--- config.mk ---
export PLATFORM = asap7
export DESIGN_NAME = msrh_l1d_rd_arbiter
export DESIGN_NICKNAME = d
export VERILOG_FILES = /design/src/rtl/msrh_l1d_rd_arbiter_pkg.sv /design/src/rtl/msrh_l1d_rd_arbiter_rr_pick_oh.sv /design/src/rtl/msrh_l1d_rd_arbiter.sv
export SDC_FILE = /design/constraint.sdc
export NUM_CORES = 1
export LEC_CHECK = 0
export ABC_AREA = 1
export ABC_CLOCK_PERIOD_IN_PS = 280
export BUFFER_PORTS_ARGS = -buffer_cell BUFx3_ASAP7_75t_R
export CAP_MARGIN = 10
export CORE_AREA = 1 1 20 20.2
export CORNER = BC
export DETAILED_ROUTE_END_ITERATION = 10
export DIE_AREA = 0 0 21 21.2
export PLACE_DENSITY = 0.54
export SLEW_MARGIN = 20
export SYNTH_ARGS = -nofsm -noshare
export SYNTH_HDL_FRONTEND = slang
export SYNTH_HIERARCHICAL = 1
export SYNTH_MINIMUM_KEEP_SIZE = 0
export SYNTH_SLANG_ARGS = --single-unit
--- constraint.sdc ---
# times in ps, capacitances in fF
create_clock -name i_clk -period 280 [get_ports i_clk]
set_input_delay 28 -clock i_clk [delete_from_list [all_inputs] [get_ports i_clk]]
set_output_delay 28 -clock i_clk [all_outputs]
set_load 0.5 [all_outputs]
--- src/rtl/msrh_l1d_rd_arbiter_pkg.sv ---
// rtl/msrh_l1d_rd_arbiter_pkg.sv - L1D read-port arbiter shared types and widths
package msrh_l1d_rd_arbiter_pkg;

    localparam int PADDR_W       = 56;
    localparam int DCACHE_DATA_W = 64;
    localparam int DCACHE_WAYS   = 4;
    localparam int DCACHE_WAY_W  = $clog2(DCACHE_WAYS);

    typedef struct packed {
        logic [PADDR_W-1:0] paddr;
        logic               h_pri;
    } l1d_rd_req_t;

    typedef struct packed {
        logic                     hit;
        logic                     miss;
        logic                     conflict;
        logic [DCACHE_DATA_W-1:0] data;
        logic                     replace_valid;
        logic [DCACHE_WAY_W-1:0]  replace_way;
        logic [DCACHE_DATA_W-1:0] replace_data;
        logic [PADDR_W-1:0]       replace_paddr;
    } l1d_rd_resp_t;

endpackage

--- src/rtl/msrh_l1d_rd_arbiter_rr_pick_oh.sv ---
// rtl/msrh_l1d_rd_arbiter_rr_pick_oh.sv - round-robin one-hot picker scanning upward from ptr with wrap
module msrh_rr_pick_oh #(
    parameter int N     = 3,
    parameter int IDX_W = $clog2(N)
) (
    input  logic [N-1:0]     req,
    input  logic [IDX_W-1:0] ptr,
    output logic [N-1:0]     grant_oh
);

    logic [N-1:0] hi_mask;
    logic [N-1:0] masked;
    logic [N-1:0] src;
    logic         found;

    // Requests at or above ptr take precedence; otherwise the scan wraps to index 0.
    always_comb begin
        hi_mask = '0;
        for (int i = 0; i < N; i++) begin
            hi_mask[i] = (IDX_W'(i) >= ptr);
        end
        masked = req & hi_mask;
        src    = (|masked) ? masked : req;
    end

    always_comb begin
        grant_oh = '0;
        found    = 1'b0;
        for (int i = 0; i < N; i++) begin
            if (src[i] && !found) begin
                grant_oh[i] = 1'b1;
                found       = 1'b1;
            end
        end
    end

endmodule

--- src/rtl/msrh_l1d_rd_arbiter.sv ---
// rtl/msrh_l1d_rd_arbiter.sv - shares the L1D read port: h_pri, starvation, round-robin grant with s1 routing
module msrh_l1d_rd_arbiter
    import msrh_l1d_rd_arbiter_pkg::*;
#(
    parameter int REQ_N      = 3,
    parameter int STARVE_MAX = 7,
    parameter int CNT_W      = $clog2(STARVE_MAX + 1)
) (
    input  logic                                 i_clk,
    input  logic                                 i_reset_n,

    input  logic [REQ_N-1:0]                     i_req_valid,
    input  logic [REQ_N-1:0][PADDR_W-1:0]        i_req_paddr,
    input  logic [REQ_N-1:0]                     i_req_h_pri,
    output logic [REQ_N-1:0]                     o_req_ready,

    output logic [REQ_N-1:0]                     o_resp_valid,
    output logic                                 o_resp_hit,
    output logic                                 o_resp_miss,
    output logic                                 o_resp_conflict,
    output logic [DCACHE_DATA_W-1:0]             o_resp_data,
    output logic                                 o_resp_replace_valid,
    output logic [DCACHE_WAY_W-1:0]              o_resp_replace_way,
    output logic [DCACHE_DATA_W-1:0]             o_resp_replace_data,
    output logic [PADDR_W-1:0]                   o_resp_replace_paddr,

    output logic                                 o_l1d_s0_valid,
    output logic [PADDR_W-1:0]                   o_l1d_s0_paddr,
    output logic                                 o_l1d_s0_h_pri,

    input  logic                                 i_l1d_s1_hit,
    input  logic                                 i_l1d_s1_miss,
    input  logic                                 i_l1d_s1_conflict,
    input  logic [DCACHE_DATA_W-1:0]             i_l1d_s1_data,
    input  logic                                 i_l1d_s1_replace_valid,
    input  logic [DCACHE_WAY_W-1:0]              i_l1d_s1_replace_way,
    input  logic [DCACHE_DATA_W-1:0]             i_l1d_s1_replace_data,
    input  logic [PADDR_W-1:0]                   i_l1d_s1_replace_paddr
);

    localparam int IDX_W = $clog2(REQ_N);

    logic [IDX_W-1:0] r_rr_ptr;
    logic [CNT_W-1:0] r_starve_cnt [REQ_N];
    logic             r_s1_valid;
    logic [IDX_W-1:0] r_s1_idx;

    logic [REQ_N-1:0] hpri_req;
    logic [REQ_N-1:0] starve_req;
    logic [REQ_N-1:0] hpri_oh;
    logic [REQ_N-1:0] starve_oh;
    logic [REQ_N-1:0] rr_oh;
    logic [REQ_N-1:0] grant_oh;
    logic [IDX_W-1:0] grant_idx;
    logic             grant_any;
    logic             hpri_found;
    logic             starve_found;

    l1d_rd_req_t      req_arr [REQ_N];
    l1d_rd_req_t      s0_req;
    l1d_rd_resp_t     s1_resp;

    always_comb begin
        for (int i = 0; i < REQ_N; i++) begin
            req_arr[i].paddr = i_req_paddr[i];
            req_arr[i].h_pri = i_req_h_pri[i];
        end
    end

    // Tier candidates: lowest index wins within the h_pri and starved tiers.
    always_comb begin
        hpri_req     = i_req_valid & i_req_h_pri;
        starve_req   = '0;
        hpri_oh      = '0;
        starve_oh    = '0;
        hpri_found   = 1'b0;
        starve_found = 1'b0;
        for (int i = 0; i < REQ_N; i++) begin
            starve_req[i] = i_req_valid[i] && (r_starve_cnt[i] == CNT_W'(STARVE_MAX));
        end
        for (int i = 0; i < REQ_N; i++) begin
            if (hpri_req[i] && !hpri_found) begin
                hpri_oh[i] = 1'b1;
                hpri_found = 1'b1;
            end
            if (starve_req[i] && !starve_found) begin
                starve_oh[i] = 1'b1;
                starve_found = 1'b1;
            end
        end
    end

    msrh_rr_pick_oh #(
        .N     (REQ_N),
        .IDX_W (IDX_W)
    ) u_rr_pick (
        .req      (i_req_valid),
        .ptr      (r_rr_ptr),
        .grant_oh (rr_oh)
    );

    always_comb begin
        if (|hpri_req) begin
            grant_oh = hpri_oh;
        end else if (|starve_req) begin
            grant_oh = starve_oh;
        end else begin
            grant_oh = rr_oh;
        end
    end

    always_comb begin
        grant_idx = '0;
        s0_req    = '0;
        for (int i = 0; i < REQ_N; i++) begin
            if (grant_oh[i]) begin
                grant_idx = IDX_W'(i);
                s0_req    = req_arr[i];
            end
        end
    end

    assign grant_any      = |grant_oh;
    assign o_req_ready    = grant_oh;
    assign o_l1d_s0_valid = grant_any;
    assign o_l1d_s0_paddr = s0_req.paddr;
    assign o_l1d_s0_h_pri = s0_req.h_pri;

    always_ff @(posedge i_clk or negedge i_reset_n) begin
        if (!i_reset_n) begin
            r_rr_ptr <= '0;
        end else if (grant_any) begin
            r_rr_ptr <= (grant_idx == IDX_W'(REQ_N - 1)) ? '0 : grant_idx + 1'b1;
        end
    end

    // Denied requesters age toward the starved tier; a grant or a dropped request clears the age.
    always_ff @(posedge i_clk or negedge i_reset_n) begin
        if (!i_reset_n) begin
            for (int i = 0; i < REQ_N; i++) begin
                r_starve_cnt[i] <= '0;
            end
        end else begin
            for (int i = 0; i < REQ_N; i++) begin
                if (i_req_valid[i] && !grant_oh[i]) begin
                    if (r_starve_cnt[i] != CNT_W'(STARVE_MAX)) begin
                        r_starve_cnt[i] <= r_starve_cnt[i] + 1'b1;
                    end
                end else begin
                    r_starve_cnt[i] <= '0;
                end
            end
        end
    end

    always_ff @(posedge i_clk or negedge i_reset_n) begin
        if (!i_reset_n) begin
            r_s1_valid <= 1'b0;
            r_s1_idx   <= '0;
        end else begin
            r_s1_valid <= grant_any;
            r_s1_idx   <= grant_idx;
        end
    end

    always_comb begin
        for (int i = 0; i < REQ_N; i++) begin
            o_resp_valid[i] = r_s1_valid && (r_s1_idx == IDX_W'(i));
        end
    end

    // Slave results are broadcast untouched; consumers qualify them with o_resp_valid.
    always_comb begin
        s1_resp.hit           = i_l1d_s1_hit;
        s1_resp.miss          = i_l1d_s1_miss;
        s1_resp.conflict      = i_l1d_s1_conflict;
        s1_resp.data          = i_l1d_s1_data;
        s1_resp.replace_valid = i_l1d_s1_replace_valid;
        s1_resp.replace_way   = i_l1d_s1_replace_way;
        s1_resp.replace_data  = i_l1d_s1_replace_data;
        s1_resp.replace_paddr = i_l1d_s1_replace_paddr;
    end

    assign o_resp_hit           = s1_resp.hit;
    assign o_resp_miss          = s1_resp.miss;
    assign o_resp_conflict      = s1_resp.conflict;
    assign o_resp_data          = s1_resp.data;
    assign o_resp_replace_valid = s1_resp.replace_valid;
    assign o_resp_replace_way   = s1_resp.replace_way;
    assign o_resp_replace_data  = s1_resp.replace_data;
    assign o_resp_replace_paddr = s1_resp.replace_paddr;

    a_ready_onehot0: assert property (@(posedge i_clk) disable iff (!i_reset_n)
        $onehot0(o_req_ready));
    a_resp_onehot0: assert property (@(posedge i_clk) disable iff (!i_reset_n)
        $onehot0(o_resp_valid));
    a_no_grant_without_valid: assert property (@(posedge i_clk) disable iff (!i_reset_n)
        (o_req_ready & ~i_req_valid) == '0);

endmodule

==> results of run 1 <==
## power by group
group,internal (mW),switching (mW),leakage (nW)
registers,0.0636,0.00717,1.51
logic,0.298,0.268,49.9
clock network,0.0415,0.0243,0.381
total,0.403,0.300,51.8
## cells by family (layout without fill, tap and decap cells)
logic type      after synthesis  after routing  synth area share, %
flops                        14             14                 8.45
compound gates               85             85                 15.9
other cells                   1             14               0.0696
simple gates                270            270                 39.1
xor+xnor                      3              3                0.766
buf+inv                     358            441                 35.7
## what timing repair did
| item | CTS | global route |
|---|---|---|
| pin swaps | 14 | 13 |
| setup endpoints to repair | 58 | 59 |
| hold buffers | 1 | 0 |
| resized for setup | 37 | 7 |
| setup buffers | 2 | 3 |
| gates cloned | 1 | 0 |
| endpoints found under the hold margin | 14 | 0 |
## stage by stage
step / TNS, ps / hold slack, ps / utilization (%) / power (mW) / cells
floorplan: 0 / 11.1 / - / 0.405 / 744
global placement: 0 / 32.4 / 21.7 / 0.602 / 956
detailed placement: 0 / 32.2 / 21.7 / 0.603 / 956
CTS: -1677 / 0.824 / 22.5 / 0.706 / 964
global route: -2365 / 1.42 / 22.7 / 0.737 / 967
finish: -1582 / 0.902 / 22.7 / 0.703 / 967
## per-layer routing
metal	share of wire [%]	routed length (µm)
M6	3.5	73
M5	12	246
M3	38	796
M4	16	345
M7	0.53	11
M2	30	621
## worst max-delay path, cell delays in order, from the launching register on
cell and delay (ps):
DFFASRHQNx1 46, INVx2 13, INVx3 8, NAND2x2 8, OAI21x1 9, AOI21x1 16, NOR2x1 13, AO21x1 19
NAND2x1 11, AOI21x1 16, NOR2x2 14, BUFx6f 17, BUFx6f 19, NAND2x1 10, NAND2x1 10, BUFx3 13
## cell type report
| cell class | instances | share of cell area (%) |
|---|---|---|
| tie cells | 14 | 0.753 |
| clock buffers | 4 | 0.592 |
| multi-input cells | 358 | 43.9 |
| well taps | 140 | 5.02 |
| inverters | 143 | 7.82 |
| flip-flops and latches | 14 | 6.53 |
| repair buffers | 294 | 35.3 |
## cells in the final DEF (no fill, tap or decap), drive strengths merged
cell type and n:
AND2 3, AND3 4, AO21 1, AOI21 67, BUF 298, DFFASRHQN 14
INV 143, NAND2 131, NOR2 131, OA21 1, OAI21 12, OAI22 4
OR2 1, TIEHI 14, XNOR2 3
## state kept, by name (all words and copies together), names as in the netlist
signal / cells
r_rr_ptr: 2
r_starve_cnt: 9
r_s1_valid: 1
r_s1_idx: 2
## worst max path at each step
stage / from / end / slack (ps) / depth (start not counted)
CTS: r_rr_ptr[1] / o_l1d_s0_paddr[20] / -33 / 16
detailed placement: r_rr_ptr[1] / o_l1d_s0_paddr[20] / 5 / 16
global route: r_rr_ptr[1] / o_l1d_s0_paddr[52] / -44 / 16
finish: r_rr_ptr[1] / o_l1d_s0_paddr[31] / -32 / 15
floorplan: r_rr_ptr[1] / o_l1d_s0_paddr[54] / 21 / 14
global placement: r_rr_ptr[1] / o_l1d_s0_paddr[20] / 5 / 16
==> impl_metrics.ini, run 1 <==
[outcome]
outcome = finished, violations left
violations = negative setup slack

[logic_synthesis]
ys_ff_latch = 14
synth.top_cell.area_share_pct = 24.1
synthArstFlopShare_pct = 100
yosysWarnings = 33
syn-cell-area_um2 = 62.8
synth_top_cell_by_area = BUFx2
ys.flop_type = DFFASRHQNx1
synth_cell_types = 22
synth_area_leaders = BUFx2, NOR2x1, NAND2x1
synth.most_common_cell = BUFx2
synth.avg_cell_area_um2 = 0.0859
synth_cells = 731
netlist_top_cells_count = BUFx2, INVx1, NOR2x1
ys_seq_area_share_pct = 8.45

[timing]
final_max_slew_viol_count = 0
hold_viol = 0
setup_violations = 58
tightest_slew_ps = 38.0
timing.final.ws_setup_ps = -32.5
rsz0062_at_grt = true
skew_ps = 1.61
finalCritPeriodShare_pct = 112
relSlewSlack_pct = 88.1
period_needed_ps = 312
max_freq_mhz = 3200

[layout]
area_growth_pct = 29.4
n_antenna_cell = 0
final_nets = 1194
regArea_um2 = 5.31
nFillCells = 1655
multi_input_area_um2 = 35.7
fin_area_um2 = 81.3
drive_gt1_share_pct = 41.1

[critical_path]
r2r-end = r_rr_ptr[1]
r2r_setup_slack_ps = 28
arrival_ps = 284
crit_type = reg -> out
critPathMaxFanout = 9
cp-end-kind = output pin
crit_path_start_kind = flop
ff2ff_path_depth = 15
crit_required_ps = 252
r2r_start = r_rr_ptr[1]

[die]
start_util_pct = 17.5
die_area_um2 = 445
io_pins = 620
core_area_um2 = 358
rows = 70
die_w_um = 21
die_h_um = 21.2

[global_routing]
use_m2_pct = 9.72
top_usage_layer = M2
grt-ovfl-total = 0
use_m3_pct = 9.35
grt_pass1_wl_um = 2990
track_usage_pct = 5.43
use_m4_pct = 3.28
grt_pass1_vias = 5448
grt_max_degree = 15

[hold_path]
min_path_type = in -> async

[clock_tree]
clockBufferDepth = 2
clkLatencyLatePin_ps = 37
path_clk_slew_ps = 14
clkSinkCount = 14
htreeDepth = 1
cts_tree = done
clockRootBuffer = BUFx4
cts_buffers = 3

[flow_run]
maxCapViolCount = 0

[routing]
ant_nets = 0
first_iter_violations = 21
wirelength_um = 2090
vias = 5363
drc = 0
first_pass_iters = 2
routedWlPerCell_um = 2.16
vias_per_cell = 5.55

[power]
p_per_area_mw_per_mm2 = 8650
leakagePower_nw = 51.8
peakVddDrop_mv = 1.85

[placement]
numPortBuffers = 239
finalWeightedCongestion = 0.543
dp_hpwl_um = 1870
placed_cell_area_um2 = 77.9
place_ws_ps = 4.60
Note: power is estimated with default switching activity, not from simulation.
==> run 2, diff against run 1 <==
--- a/config.mk
+++ b/config.mk
@@ -6,13 +6,13 @@
 export NUM_CORES = 1
 export LEC_CHECK = 0
 export ABC_AREA = 1
-export ABC_CLOCK_PERIOD_IN_PS = 280
+export ABC_CLOCK_PERIOD_IN_PS = 250
 export BUFFER_PORTS_ARGS = -buffer_cell BUFx3_ASAP7_75t_R
 export CAP_MARGIN = 10
-export CORE_AREA = 1 1 20 20.2
+export CORE_AREA = 1 1 20.5 20.7
 export CORNER = BC
 export DETAILED_ROUTE_END_ITERATION = 10
-export DIE_AREA = 0 0 21 21.2
+export DIE_AREA = 0 0 21.5 21.7
 export PLACE_DENSITY = 0.54
 export SLEW_MARGIN = 20
 export SYNTH_ARGS = -nofsm -noshare
==> constraint.sdc (replaced) <==
# times in ps, capacitances in fF
create_clock -name i_clk -period 250 [get_ports i_clk]
set_input_delay 25 -clock i_clk [delete_from_list [all_inputs] [get_ports i_clk]]
set_output_delay 25 -clock i_clk [all_outputs]
set_load 0.5 [all_outputs]
==> impl_metrics.ini, run 2 (synthesized netlist as in run 1, its figures left out) <==
[timing]
period_needed_ps = 309
hold_viol = 0
skew_ps = 1.48
rsz0062_at_grt = true
setup_violations = 62
relSlewSlack_pct = 84.9
timing.final.ws_setup_ps = -58.8
finalCritPeriodShare_pct = 124
whs_ps = 12.5
setup_tns_ps = -3227
tightest_slew_ps = 48.3
final_max_slew_viol_count = 0
max_freq_mhz = 3240

[routing]
wl_m2_um = 697
routedWlPerCell_um = 2.25
detailroute.wirelength.m4_um = 322
vias_per_cell = 5.47
wirelength_um = 2200
dr_wl_m3_um = 756
vias = 5359
first_pass_iters = 2
ant_nets = 0
drc = 0
first_iter_violations = 22

[critical_path]
arrival_ps = 284
critPathMaxFanout = 6
crit_path_start_kind = flop
crit_required_ps = 225
cp-end-kind = output pin
slowest_stage = DFFASRHQNx1
crit_chain = INVx2 > INVx3 > NAND2x2 > OAI21x1 > AOI21x1 > NOR2x1 > AO21x1 > NAND2x1 > AOI21x1 > NOR2x2 > BUFx6f > BUFx12f > NAND2x1 > NAND2x1 > BUFx3
crit_type = reg -> out
cpMostUsedCell = NAND2x1
cpPeakStageDelay_ps = 46

[power]
p_per_area_mw_per_mm2 = 9690
peakVddDrop_mv = 2.06
leakagePower_nw = 52.2
finalPower_uw = 795

[placement]
dp_hpwl_um = 1890
finalWeightedCongestion = 0.548
numPortBuffers = 239
placed_cell_area_um2 = 77.4

[clock_tree]
cts_buffers = 3
htreeDepth = 1
clockRootBuffer = BUFx4
clkSinkCount = 14
path_clk_slew_ps = 14
clockBufferDepth = 2
cts_tree = done
clkLatencyLatePin_ps = 37

[layout]
top_register = r_starve_cnt
largest_reg_flops = 9
area_growth_pct = 30.5
final_cell_mix = BUFx3, INVx1, NOR2x1
drive_gt1_share_pct = 41.3
fin_area_um2 = 82.0
final_nets = 1202
mostFrequentLayoutCell = BUFx3
top_regs = r_starve_cnt: 9 flops, r_rr_ptr: 2 flops, r_s1_idx: 2 flops
n_antenna_cell = 0

[global_routing]
track_usage_pct = 5.32
grt-ovfl-total = 0
grt_pass1_vias = 5476
grt_max_degree = 19
grt_pass1_wl_um = 3060
use_m2_pct = 9.80
top_usage_layer = M2
use_m3_pct = 8.23
use_m4_pct = 2.76

[outcome]
outcome = finished, violations left
violations = negative setup slack

[die]
io_pins = 620
die_h_um = 21.7
rows = 72
start_util_pct = 16.6
die_area_um2 = 467
die_w_um = 21.5
core_area_um2 = 378

[flow_run]
maxCapViolCount = 0

[hold_path]
min_path_type = in -> reg
==> run 2: changes by cell type in the layout (fill, tap and decap cells not counted), sizes merged <==
cell / before / now
BUF: 298 / 306
==> run 2: cell type report <==
cell class                      count  area, µm²
Fill cell                        1748        296
Clock buffer                        4      0.481
Tap cell                          144       4.20
Inverter                          143       6.42
Multi-Input combinational cell    358       35.5
Sequential cell                    14       5.31
Timing Repair Buffer              302       29.4
Tie cell                           14      0.612
==> run 2: path summary, 6_finish.rpt <==
check,startpoint,slack (ps),endpoint,depth (start not counted)
max in group asynchronous,i_reset_n,226,r_rr_ptr[1],3
worst max register to register,r_rr_ptr[1],-0.3,r_rr_ptr[1],16
worst min-delay path,i_req_valid[0],13,r_starve_cnt[8],3
worst min register to register,r_starve_cnt[8],44,r_starve_cnt[8],1
min in group asynchronous,i_reset_n,13,r_s1_idx[0],3
worst max-delay path,r_rr_ptr[1],-59,o_l1d_s0_paddr[26],15
==> run 2: layer usage <==
metal  vias to the layer above  share of wire (%)
M6                          12                3.1
M7                           -               0.86
M3                         341                 34
M2                        2341                 32
M4                         415                 15
M1                        2120                  -
M5                         130                 15
==> run 2: report_power, final <==
| part | internal (mW) | switching, mW |
|---|---|---|
| logic | 0.339 | 0.304 |
| registers | 0.0712 | 0.00680 |
| clock network | 0.0465 | 0.0277 |
==> run 2: critical path: cells and delay by family, from the launching register on <==
family | cells | cell delay, ps
and+or+nand+nor | 6 | 68
DFF | 1 | 46
buffers and inverters | 5 | 68
AOI/OAI and AO/OA | 4 | 58
==> run 2: metrics by stage <==
stage | worst slack [ps] | util, % | cells
after detailed placement | -20.1 | 20.5 | 957
after floorplan | -0.966 | - | 744
after global placement | -18.7 | 20.5 | 957
after global routing | -71.7 | 21.7 | 979
after CTS | -61.0 | 21.2 | 969
final | -58.8 | 21.7 | 979
==> run 2: repair_timing <==
item / 4_1_cts / 5_1_grt
pin swaps: 5 / 15
endpoints found under the setup margin: 62 / 63
setup buffers: 6 / 7
resized for setup: 30 / 16
gates cloned: 1 / 3
hold buffers: 2 / 0
endpoints found under the hold margin: 14 / 0
==> run 3, diff against run 2 <==
--- a/config.mk
+++ b/config.mk
@@ -5,7 +5,7 @@
 export SDC_FILE = /design/constraint.sdc
 export NUM_CORES = 1
 export LEC_CHECK = 0
-export ABC_AREA = 1
+export ABC_AREA = 0
 export ABC_CLOCK_PERIOD_IN_PS = 250
 export BUFFER_PORTS_ARGS = -buffer_cell BUFx3_ASAP7_75t_R
 export CAP_MARGIN = 10
@@ -13,7 +13,7 @@
 export CORNER = BC
 export DETAILED_ROUTE_END_ITERATION = 10
 export DIE_AREA = 0 0 21.5 21.7
-export PLACE_DENSITY = 0.54
+export PLACE_DENSITY = 0.52
 export SLEW_MARGIN = 20
 export SYNTH_ARGS = -nofsm -noshare
 export SYNTH_HDL_FRONTEND = slang
==> impl_metrics.ini, run 3 <==
[outcome]
outcome = finished, violations left
violations = negative setup slack

[critical_path]
critPathMaxFanout = 10
crit_chain = INVx2 > INVx2 > AO21x1 > AOI221x1 > INVx1 > AO31x2 > AO221x2 > BUFx12f > BUFx4f > AND3x1 > OA22x2 > BUFx3
cpPeakStageDelay_ps = 43
slowest_stage = DFFASRHQNx1
crit_type = reg -> out
crit_required_ps = 225
r2r-end = r_starve_cnt[8]
r2r_start = r_rr_ptr[1]
cpMostUsedCell = INVx2
crit_path_start_kind = flop
ff2ff_path_depth = 12
r2r_setup_slack_ps = 5
arrival_ps = 273
cp-end-kind = output pin

[routing]
wirelength_um = 2310
first_iter_violations = 104
detailroute.wirelength.m4_um = 388
routedWlPerCell_um = 2.95
wl_m2_um = 737
dr_wl_m3_um = 810
ant_nets = 0
first_pass_iters = 3
drc = 0
vias = 5382
vias_per_cell = 6.87

[logic_synthesis]
syn-cell-area_um2 = 55.1
synth.top_cell.area_share_pct = 26.4
yosysWarnings = 33
synth_comb_area_leader = buffers and inverters
synthArstFlopShare_pct = 100
synth.avg_cell_area_um2 = 0.100
netlist_top_cells_count = BUFx2, INVx1, AND3x1
ys_seq_area_share_pct = 9.63
synthAdderAreaFrac_pct = 0
synth.most_common_cell = BUFx2
synth_area_leaders = BUFx2, OA22x2, OAI22x1
synth_top_cell_by_area = BUFx2
ys_ff_latch = 14
synth_cells = 550
synth_compound_area_share_pct = 37.5
synth_xor_area_share_pct = 0
ys.flop_type = DFFASRHQNx1
synth_cell_types = 31
synthSimpleGateAreaFrac_pct = 13.1

[die]
rows = 72
die_w_um = 21.5
io_pins = 620
core_area_um2 = 378
die_h_um = 21.7
die_area_um2 = 467
start_util_pct = 14.6

[timing]
timing.final.ws_setup_ps = -48.1
final_max_slew_viol_count = 0
hold_viol = 0
finalCritPeriodShare_pct = 119
rsz0062_at_grt = true
relSlewSlack_pct = 73.9
skew_ps = 1.59
setup_tns_ps = -2664
max_freq_mhz = 3350
setup_violations = 61
tightest_slew_ps = 83.4
period_needed_ps = 298

[layout]
final_cell_mix = BUFx3, INVx1, AND3x1
mostFrequentLayoutCell = BUFx3
nFillCells = 1591
final_nets = 1006
fin_area_um2 = 74.0
top_register = r_starve_cnt
n_antenna_cell = 0
post-route-util_pct = 19.6
drive_gt1_share_pct = 62.8
top_regs = r_starve_cnt: 9 flops, r_rr_ptr: 2 flops, r_s1_idx: 2 flops
largest_reg_flops = 9
area_growth_pct = 34.2

[clock_tree]
clkSinkCount = 14
cts_buffers = 3
cts_tree = done
htreeDepth = 1
path_clk_slew_ps = 14
clockRootBuffer = BUFx4
clockBufferDepth = 2
clkLatencyLatePin_ps = 37

[power]
leakagePower_nw = 45.6
peakVddDrop_mv = 2.04
p_per_area_mw_per_mm2 = 12200

[placement]
finalWeightedCongestion = 0.536
numPortBuffers = 239
place_ws_ps = -13.9
placed_cell_area_um2 = 67.1
dp_hpwl_um = 1830

[global_routing]
track_usage_pct = 5.15
grt_pass1_wl_um = 2990
grt_pass1_vias = 5052
grt_max_degree = 33
grt-ovfl-total = 0

[flow_run]
maxCapViolCount = 0

[hold_path]
min_path_type = in -> async
run 3: cell families (layout without fill, tap and decap cells):
group	after synthesis	after routing
buffers and inverters	309	385
AO/OA/AOI/OAI	144	144
AND/OR/NAND/NOR	82	82
flip-flops	14	14
other	1	14
run 3: routing by layer:
layer / part of all wire, % / track usage [%]
M3: 35 / 7.67
M6: 3.5 / 2.33
M2: 32 / 9.98
M5: 13 / 3.57
M4: 17 / 3.41
M7: 0 / 0
run 3: worst max path at each step:
stage | slack [ps] | end | from | cells past startpoint
global placement | -12 | o_l1d_s0_paddr[34] | r_rr_ptr[1] | 10
floorplan | 12 | o_l1d_s0_paddr[25] | r_rr_ptr[0] | 11
detailed placement | -14 | o_l1d_s0_paddr[34] | r_rr_ptr[0] | 11
CTS | -46 | o_l1d_s0_paddr[26] | r_rr_ptr[0] | 12
global route | -57 | o_l1d_s0_paddr[24] | r_rr_ptr[0] | 12
finish | -48 | o_l1d_s0_paddr[36] | r_rr_ptr[0] | 12
run 3: repair_timing:
item                                    4_1_cts  5_1_grt
hold buffers                                  2        0
endpoints found under the hold margin        14        0
endpoints found under the setup margin       61       64
setup buffers                                 3        7
cloned                                        3       10
gates resized for setup                      42       42
pin swaps                                    63       36
run 3: area by class of cell:
cell class	count	area [µm²]	share of cell area, %
clock buffer	4	0.481	0.650
inverter	76	3.53	4.77
tap	144	4.20	5.68
sequential	14	5.31	7.17
tie	14	0.612	0.828
multi-input combinational	226	28.0	37.9
timing repair buffer	305	31.8	43.0
run 3: where the power goes:
group	leakage (nW)	switching (mW)	total (mW)	internal, mW
Combinational	43.7	0.286	0.745	0.458
Sequential	1.51	0.00684	0.0793	0.0725
Clock	0.381	0.0297	0.0763	0.0466
run 3: worst max-delay path: cells and delay by family (launching register included):
kind            cells  cell delay, ps
flops               1              43
simple gates        1              18
buf+inv             6              76
compound gates      5              86
run 3: per-stage QoR:
| step | total power [mW] | std cells | hold slack (ps) |
|---|---|---|---|
| 3_3_place_gp | 0.719 | 754 | 28.8 |
| 2_1_floorplan | 0.517 | 563 | 8.10 |
| 4_1_cts | 0.847 | 766 | 13.6 |
| 3_5_place_dp | 0.718 | 754 | 29.4 |
| 6_report | 0.900 | 783 | 13.6 |
| 5_1_grt | 0.935 | 783 | 14.3 |
